**src/rtl/axis_bf_pkg.sv**
```systemverilog
// Shared constants for the splitter: lane count, shift limit, saturation bound
// and the slot numbering used to map the eight output stages onto named ports.
package axis_bf_pkg;

    localparam int          SAMPLES         = 8;
    localparam int          SCALE_SHIFT_MAX = 3;
    localparam logic [15:0] SAT_POS         = 16'h7FFF;
    localparam int          N_SLOTS         = 8;

    typedef enum logic [2:0] {
        SLOT_M00_RE = 3'd0,
        SLOT_M00_IM = 3'd1,
        SLOT_M01_RE = 3'd2,
        SLOT_M01_IM = 3'd3,
        SLOT_M20_RE = 3'd4,
        SLOT_M20_IM = 3'd5,
        SLOT_M21_RE = 3'd6,
        SLOT_M21_IM = 3'd7
    } slot_e;

endpackage

```
**src/rtl/axis_fork_slot.sv**
```systemverilog
// One registered output stage of the splitter: loads on the shared accept and
// otherwise holds its beat until the downstream consumer takes it.
module axis_fork_slot #(
    parameter int DATA_W = 128,
    parameter int KEEP_W = 16
) (
    input  logic              i_clock,
    input  logic              i_reset,
    input  logic              i_load,
    input  logic [DATA_W-1:0] i_data,
    input  logic              i_last,
    input  logic              i_tready,
    output logic [DATA_W-1:0] o_tdata,
    output logic [KEEP_W-1:0] o_tkeep,
    output logic              o_tlast,
    output logic              o_tvalid,
    output logic              o_free
);

    logic [DATA_W-1:0] r_data;
    logic              r_last;
    logic              r_valid;

    // A load wins over a same-cycle drain so back-to-back beats leave no bubble.
    always_ff @(posedge i_clock) begin
        if (i_reset) begin
            r_data  <= '0;
            r_last  <= 1'b0;
            r_valid <= 1'b0;
        end else if (i_load) begin
            r_data  <= i_data;
            r_last  <= i_last;
            r_valid <= 1'b1;
        end else if (r_valid && i_tready) begin
            r_valid <= 1'b0;
        end
    end

    assign o_tdata  = r_data;
    assign o_tlast  = r_last;
    assign o_tvalid = r_valid;
    assign o_tkeep  = r_valid ? '1 : '0;
    assign o_free   = !r_valid || i_tready;

endmodule

```
**src/rtl/axis_splitter.sv**
```systemverilog
// Scales each real/imag sample lane and forks the pair to four registered
// real/imag output streams that share a single lockstep input handshake.
module axis_splitter
    import axis_bf_pkg::*;
#(
    parameter int SDATA_WIDTH  = 128,
    parameter int SAMPLE_WIDTH = 16,
    parameter int SCALE_SHIFT  = 2
) (
    input  logic                       clock,
    input  logic                       reset,

    input  logic                       s_axis_real_tvalid,
    output logic                       s_axis_real_tready,
    input  logic                       s_axis_real_tlast,
    input  logic [SDATA_WIDTH-1:0]     s_axis_real_tdata,
    input  logic                       s_axis_imag_tvalid,
    output logic                       s_axis_imag_tready,
    input  logic                       s_axis_imag_tlast,
    input  logic [SDATA_WIDTH-1:0]     s_axis_imag_tdata,

    output logic [SDATA_WIDTH-1:0]     m00_axis_real_tdata,
    output logic [SDATA_WIDTH/8-1:0]   m00_axis_real_tkeep,
    output logic                       m00_axis_real_tlast,
    output logic                       m00_axis_real_tvalid,
    input  logic                       m00_axis_real_tready,
    output logic [SDATA_WIDTH-1:0]     m00_axis_imag_tdata,
    output logic [SDATA_WIDTH/8-1:0]   m00_axis_imag_tkeep,
    output logic                       m00_axis_imag_tlast,
    output logic                       m00_axis_imag_tvalid,
    input  logic                       m00_axis_imag_tready,

    output logic [SDATA_WIDTH-1:0]     m01_axis_real_tdata,
    output logic [SDATA_WIDTH/8-1:0]   m01_axis_real_tkeep,
    output logic                       m01_axis_real_tlast,
    output logic                       m01_axis_real_tvalid,
    input  logic                       m01_axis_real_tready,
    output logic [SDATA_WIDTH-1:0]     m01_axis_imag_tdata,
    output logic [SDATA_WIDTH/8-1:0]   m01_axis_imag_tkeep,
    output logic                       m01_axis_imag_tlast,
    output logic                       m01_axis_imag_tvalid,
    input  logic                       m01_axis_imag_tready,

    output logic [SDATA_WIDTH-1:0]     m20_axis_real_tdata,
    output logic [SDATA_WIDTH/8-1:0]   m20_axis_real_tkeep,
    output logic                       m20_axis_real_tlast,
    output logic                       m20_axis_real_tvalid,
    input  logic                       m20_axis_real_tready,
    output logic [SDATA_WIDTH-1:0]     m20_axis_imag_tdata,
    output logic [SDATA_WIDTH/8-1:0]   m20_axis_imag_tkeep,
    output logic                       m20_axis_imag_tlast,
    output logic                       m20_axis_imag_tvalid,
    input  logic                       m20_axis_imag_tready,

    output logic [SDATA_WIDTH-1:0]     m21_axis_real_tdata,
    output logic [SDATA_WIDTH/8-1:0]   m21_axis_real_tkeep,
    output logic                       m21_axis_real_tlast,
    output logic                       m21_axis_real_tvalid,
    input  logic                       m21_axis_real_tready,
    output logic [SDATA_WIDTH-1:0]     m21_axis_imag_tdata,
    output logic [SDATA_WIDTH/8-1:0]   m21_axis_imag_tkeep,
    output logic                       m21_axis_imag_tlast,
    output logic                       m21_axis_imag_tvalid,
    input  logic                       m21_axis_imag_tready,

    output logic [15:0]                frame_count,
    output logic                       tlast_err
);

    localparam int KEEP_W    = SDATA_WIDTH / 8;
    localparam int SHIFT_EFF = (SCALE_SHIFT > SCALE_SHIFT_MAX) ? SCALE_SHIFT_MAX : SCALE_SHIFT;
    // Half an LSB of the shifted result; collapses to zero when nothing is shifted out.
    localparam int ROUND     = (1 << SHIFT_EFF) >> 1;

    function automatic logic [SAMPLE_WIDTH-1:0] scale_lane(input logic [SAMPLE_WIDTH-1:0] x);
        logic signed [SAMPLE_WIDTH:0] v;
        v = $signed({x[SAMPLE_WIDTH-1], x});
        v = v + (SAMPLE_WIDTH+1)'(ROUND);
        v = v >>> SHIFT_EFF;
        if (v > $signed({1'b0, SAT_POS})) begin
            return SAT_POS;
        end
        return v[SAMPLE_WIDTH-1:0];
    endfunction

    logic [SDATA_WIDTH-1:0] w_real_scaled;
    logic [SDATA_WIDTH-1:0] w_imag_scaled;

    for (genvar l = 0; l < SAMPLES; l++) begin : g_lane
        assign w_real_scaled[l*SAMPLE_WIDTH +: SAMPLE_WIDTH] =
            scale_lane(s_axis_real_tdata[l*SAMPLE_WIDTH +: SAMPLE_WIDTH]);
        assign w_imag_scaled[l*SAMPLE_WIDTH +: SAMPLE_WIDTH] =
            scale_lane(s_axis_imag_tdata[l*SAMPLE_WIDTH +: SAMPLE_WIDTH]);
    end

    logic [SDATA_WIDTH-1:0] w_tdata [N_SLOTS];
    logic [KEEP_W-1:0]      w_tkeep [N_SLOTS];
    logic [N_SLOTS-1:0]     w_tlast;
    logic [N_SLOTS-1:0]     w_tvalid;
    logic [N_SLOTS-1:0]     w_tready;
    logic [N_SLOTS-1:0]     w_free;
    logic                   w_can_accept;
    logic                   w_accept;
    logic                   w_out_last;
    logic [15:0]            r_frame_count;
    logic                   r_tlast_err;

    // Reset gates the handshake so nothing is taken while the slots are being cleared.
    assign w_can_accept       = (&w_free) && !reset;
    assign w_accept           = w_can_accept && s_axis_real_tvalid && s_axis_imag_tvalid;
    assign w_out_last         = s_axis_real_tlast || s_axis_imag_tlast;
    assign s_axis_real_tready = w_can_accept && s_axis_imag_tvalid;
    assign s_axis_imag_tready = w_can_accept && s_axis_real_tvalid;

    assign w_tready[SLOT_M00_RE] = m00_axis_real_tready;
    assign w_tready[SLOT_M00_IM] = m00_axis_imag_tready;
    assign w_tready[SLOT_M01_RE] = m01_axis_real_tready;
    assign w_tready[SLOT_M01_IM] = m01_axis_imag_tready;
    assign w_tready[SLOT_M20_RE] = m20_axis_real_tready;
    assign w_tready[SLOT_M20_IM] = m20_axis_imag_tready;
    assign w_tready[SLOT_M21_RE] = m21_axis_real_tready;
    assign w_tready[SLOT_M21_IM] = m21_axis_imag_tready;

    for (genvar k = 0; k < N_SLOTS; k++) begin : g_slot
        axis_fork_slot #(
            .DATA_W (SDATA_WIDTH),
            .KEEP_W (KEEP_W)
        ) u_slot (
            .i_clock  (clock),
            .i_reset  (reset),
            .i_load   (w_accept),
            .i_data   ((k % 2 == 1) ? w_imag_scaled : w_real_scaled),
            .i_last   (w_out_last),
            .i_tready (w_tready[k]),
            .o_tdata  (w_tdata[k]),
            .o_tkeep  (w_tkeep[k]),
            .o_tlast  (w_tlast[k]),
            .o_tvalid (w_tvalid[k]),
            .o_free   (w_free[k])
        );
    end

    always_ff @(posedge clock) begin
        if (reset) begin
            r_frame_count <= '0;
            r_tlast_err   <= 1'b0;
        end else if (w_accept) begin
            if (w_out_last) begin
                r_frame_count <= r_frame_count + 16'd1;
            end
            if (s_axis_real_tlast != s_axis_imag_tlast) begin
                r_tlast_err <= 1'b1;
            end
        end
    end

    assign frame_count = r_frame_count;
    assign tlast_err   = r_tlast_err;

    assign m00_axis_real_tdata  = w_tdata[SLOT_M00_RE];
    assign m00_axis_real_tkeep  = w_tkeep[SLOT_M00_RE];
    assign m00_axis_real_tlast  = w_tlast[SLOT_M00_RE];
    assign m00_axis_real_tvalid = w_tvalid[SLOT_M00_RE];
    assign m00_axis_imag_tdata  = w_tdata[SLOT_M00_IM];
    assign m00_axis_imag_tkeep  = w_tkeep[SLOT_M00_IM];
    assign m00_axis_imag_tlast  = w_tlast[SLOT_M00_IM];
    assign m00_axis_imag_tvalid = w_tvalid[SLOT_M00_IM];

    assign m01_axis_real_tdata  = w_tdata[SLOT_M01_RE];
    assign m01_axis_real_tkeep  = w_tkeep[SLOT_M01_RE];
    assign m01_axis_real_tlast  = w_tlast[SLOT_M01_RE];
    assign m01_axis_real_tvalid = w_tvalid[SLOT_M01_RE];
    assign m01_axis_imag_tdata  = w_tdata[SLOT_M01_IM];
    assign m01_axis_imag_tkeep  = w_tkeep[SLOT_M01_IM];
    assign m01_axis_imag_tlast  = w_tlast[SLOT_M01_IM];
    assign m01_axis_imag_tvalid = w_tvalid[SLOT_M01_IM];

    assign m20_axis_real_tdata  = w_tdata[SLOT_M20_RE];
    assign m20_axis_real_tkeep  = w_tkeep[SLOT_M20_RE];
    assign m20_axis_real_tlast  = w_tlast[SLOT_M20_RE];
    assign m20_axis_real_tvalid = w_tvalid[SLOT_M20_RE];
    assign m20_axis_imag_tdata  = w_tdata[SLOT_M20_IM];
    assign m20_axis_imag_tkeep  = w_tkeep[SLOT_M20_IM];
    assign m20_axis_imag_tlast  = w_tlast[SLOT_M20_IM];
    assign m20_axis_imag_tvalid = w_tvalid[SLOT_M20_IM];

    assign m21_axis_real_tdata  = w_tdata[SLOT_M21_RE];
    assign m21_axis_real_tkeep  = w_tkeep[SLOT_M21_RE];
    assign m21_axis_real_tlast  = w_tlast[SLOT_M21_RE];
    assign m21_axis_real_tvalid = w_tvalid[SLOT_M21_RE];
    assign m21_axis_imag_tdata  = w_tdata[SLOT_M21_IM];
    assign m21_axis_imag_tkeep  = w_tkeep[SLOT_M21_IM];
    assign m21_axis_imag_tlast  = w_tlast[SLOT_M21_IM];
    assign m21_axis_imag_tvalid = w_tvalid[SLOT_M21_IM];

endmodule

```
**config.mk**
```make
export PLATFORM = asap7
export DESIGN_NAME = axis_splitter
export DESIGN_NICKNAME = d
export VERILOG_FILES = /design/src/rtl/axis_bf_pkg.sv /design/src/rtl/axis_fork_slot.sv /design/src/rtl/axis_splitter.sv
export SDC_FILE = /design/constraint.sdc
export NUM_CORES = 1
export LEC_CHECK = 0
export BUFFER_PORTS_ARGS = -buffer_cell BUFx2_ASAP7_75t_R
export CAP_MARGIN = 20
export CORE_AREA = 1.2 1.2 49 49.2
export CORNER = BC
export CTS_CLUSTER_DIAMETER = 10
export CTS_CLUSTER_SIZE = 25
export DETAILED_ROUTE_END_ITERATION = 6
export DIE_AREA = 0 0 50.2 50.4
export GPL_TIMING_DRIVEN = 0
export PLACE_DENSITY = 0.55
export SYNTH_ARGS = -nofsm -noshare
export SYNTH_HDL_FRONTEND = slang
export SYNTH_HIERARCHICAL = 1
export SYNTH_MINIMUM_KEEP_SIZE = 0
export SYNTH_SLANG_ARGS = --single-unit
```
**constraint.sdc**
```tcl
# times in ps, capacitances in fF
create_clock -name clock -period 368 [get_ports clock]
set_input_delay 18.4 -clock clock [delete_from_list [all_inputs] [get_ports clock]]
set_output_delay 18.4 -clock clock [all_outputs]
set_load 1 [all_outputs]
```
==> out/metrics.csv <==
metric;value;unit
outcome;finished clean;
IO Count;1457;
# fillers;11700;
All-Layer GR Usage;0.1279;
post-synthesis sequential area ratio;0.3961;
DRT Pass-1 Iters;4;
CTS root buf;BUFx16f;
WL M3;12.79;mm
Data arrival, critical path;399;ps
Worst-Margin Slew;85.43;ps
setup_tns;0;ps
DR vias;61920;
Via density;6.839;
number of global-route vias before repair;55160;
mean post-synth cell area;0.1235;um^2
Inst Count DP;8185;
remaining global-route overflow;0;
M2 wire length;10.93;mm
first-pass GRT wire length;38.45;mm
Max Cap Violations;0;
Die Span Y;50.40;um
Pwr per Cell Area;11420;nW/um^2
Final Hold Fails;0;
final WL;28.23;mm
wire length per cell;3.118;um
core area;2281;um^2
row cnt;177;
Layout Cells excl Fill;9054;
Switch Pwr;0.002967;W
clock power share;0.430;
Routed M4 length;3.076;mm
CP required;436;ps
gp weighted congestion;0.6072;
Distinct cells, synth;34;
DRT iter0 DRCs;759;
sw frac;0.2611;
Clk Latency, worst-skew pair;80;ps
Int Power;0.008397;W
Comb power frac;0.157;
Final ANT Viol Nets;0;
Pleak;716.0;nW
syn_nets;6572;
Clock Path Buffers;3;
CP max FO;10;
number of synthesized register bits;1057;
die area;2530;um^2
Max Clk Rate;3026;MHz
initial core utilization;0.3411;
min Tclk post-route;330.5;ps
Layout area overhead;27.85;%
Post-Syn Instances;6302;
Final Max Tran Viols;0;
endpoints failing setup;0;
PortBufs;1440;
Reg power frac;0.413;
share of cells above drive strength 1;0.5980;
Hold Path Class;primary input to flop;
post-route clock period utilization;0.8980;
Max Clock Skew;9.894;ps
Layout Nets;8828;
Worst-path clk slew;19;ps
Crit Path Class;flop to flop;
YS warnings;40;
Netlist Area Pre-Place;778.0;um^2
slew margin rel.;0.7330;
CTS Sinks;1057;
Worst Setup Start Kind;flop;
CTS tree;done;
RSZ-0062 raised after global routing;no;
Setup crit end kind;flop;
drt drc;0;
Num CTS Buffers;69;
n_diodes;0;
VDD IR max;6.357;mV
Die W;50.20;um
DP HPWL;22.26;mm
H-tree levels;3;
largest net degree at the start of global routing;26;
## cells by family after synthesis
family	share of synthesized area
buffers and inverters	0.1292
XOR/XNOR	0.04651
flip-flops	0.3961
AND/OR/NAND/NOR	0.2864
AO/OA/AOI/OAI	0.1417
## worst paths after layout
kind         slack (ps)                             to                     startpoint  cells after the start
min                  15   g_slot[1].u_slot/o_tdata[80]          s_axis_imag_tdata[81]                      6
max reg2reg          38   g_slot[1].u_slot/o_tdata[61]      g_slot[7].u_slot/o_tvalid                     11
min reg2reg          49  g_slot[2].u_slot/o_tdata[108]  g_slot[2].u_slot/o_tdata[108]                      2
max                  38   g_slot[1].u_slot/o_tdata[61]      g_slot[7].u_slot/o_tvalid                     11
## final cells by class
class	instances	area, um^2	area share
Sequential cell	1057	308.2	0.3098
Clock buffer	90	34.28	0.03446
Multi-Input combinational cell	3677	369.3	0.3712
Buffer	480	52.93	0.05320
Inverter	1088	47.60	0.04785
Timing Repair Buffer	2185	159.3	0.1601
Tap cell	443	12.92	0.01299
Clock inverter	34	10.22	0.01027
## flip-flops by register name, indices dropped and copies added, names as in the netlist
name,flops
g_slot.u_slot/o_tlast,8
tlast_err,1
frame_count,16
g_slot.u_slot/o_tvalid,8
g_slot.u_slot/o_tdata,1024
## power by group through the flow
stage / clock network, W / registers [W] / logic [W]
after global placement: 0 / 0.00484 / 0.00160
after floorplan: 0 / 0.00483 / 0.00106
final: 0.00489 / 0.00470 / 0.00178
after detailed placement: 0 / 0.00484 / 0.00160
after CTS: 0.00492 / 0.00470 / 0.00179
after global routing: 0.00505 / 0.00470 / 0.00185
## routing by layer
metal,up-vias,global-route usage,part of all wire
M4,1055,0.05110,0.11
M3,3905,0.2499,0.45
M6,0,0.00002402,0
M5,2,0.03790,0.051
M7,-,0,0
M1,23290,-,-
M2,33670,0.2872,0.39
## through the flow
step                  util  hold WS (ps)  total power (W)  area [um^2]  setup slack [ps]
finish              0.4360         14.69          0.01136        994.8             37.54
global route        0.4360         9.892          0.01160        994.8             27.91
CTS                 0.4360       0.03145          0.01141        994.8             39.29
detailed placement  0.3927         40.92         0.006441        895.9             41.08
global placement    0.3927         40.67         0.006437        895.9             41.74
floorplan                -         13.13         0.005891        778.0             108.0
## cells in the final DEF (no fill, tap or decap), types with 4 or more instances in the layout
master / count
BUFx12f: 32
AO21x1: 4
AOI21x1: 15
NAND2x1: 85
INVx1: 1087
DFFHQNx1: 1057
BUFx2: 2464
OR5x1: 8
BUFx24: 67
AND2x2: 899
BUFx3: 11
AND4x1: 45
AND2x4: 160
XNOR2x1: 5
XNOR2x2: 88
NOR2x1: 1048
BUFx4f: 7
BUFx16f: 9
AND4x2: 5
AO31x2: 7
OA211x2: 4
XOR2x2: 130
BUFx12: 5
AND5x2: 15
CKINVDCx12: 4
BUFx6f: 160
OR4x1: 5
OA21x2: 1038
CKINVDCx6p67: 5
OR2x2: 11
INVx8: 4
CKINVDCx5p33: 4
AND3x1: 76
AND5x1: 17
## worst max-delay path, stage by stage, from the launching register on
cell and delay [ps]:
DFFHQNx1 43, OR2x2 22, AND4x1 36, AND4x1 25, BUFx3 19, AND2x2 34, BUFx6f 25, BUFx12f 16
BUFx12f 25, AND2x4 14, BUFx2 12, OA21x2 15
## cells in the mapped netlist (all sizes together)
cell type  number  area share
AO21            4     0.00045
AND2         1059        0.13
OAI21           1     0.00015
AOI21          15      0.0022
INV          1088       0.061
NOR2         1048        0.12
OA21         1038        0.14
OR3             2     0.00022
XNOR2          93       0.019
OR5             8      0.0012
AND3           78      0.0088
NOR3            2     0.00041
NAND3           3     0.00062
OR4             5     0.00066
AND5           32      0.0082
NAND2          85      0.0096
XOR2          132       0.027
OR2            11      0.0012
AO31            7      0.0021
DFFHQN       1057        0.40
OA211           4     0.00060
BUF           480       0.068
AND4           50      0.0067
## what timing repair did
item                                   in CTS  in global routing
resized for setup                           0                  0
setup buffers                               0                  0
endpoints found under the hold margin    1044                  0
hold buffers                              745                  0
Note: power is estimated with default switching activity, not from simulation.
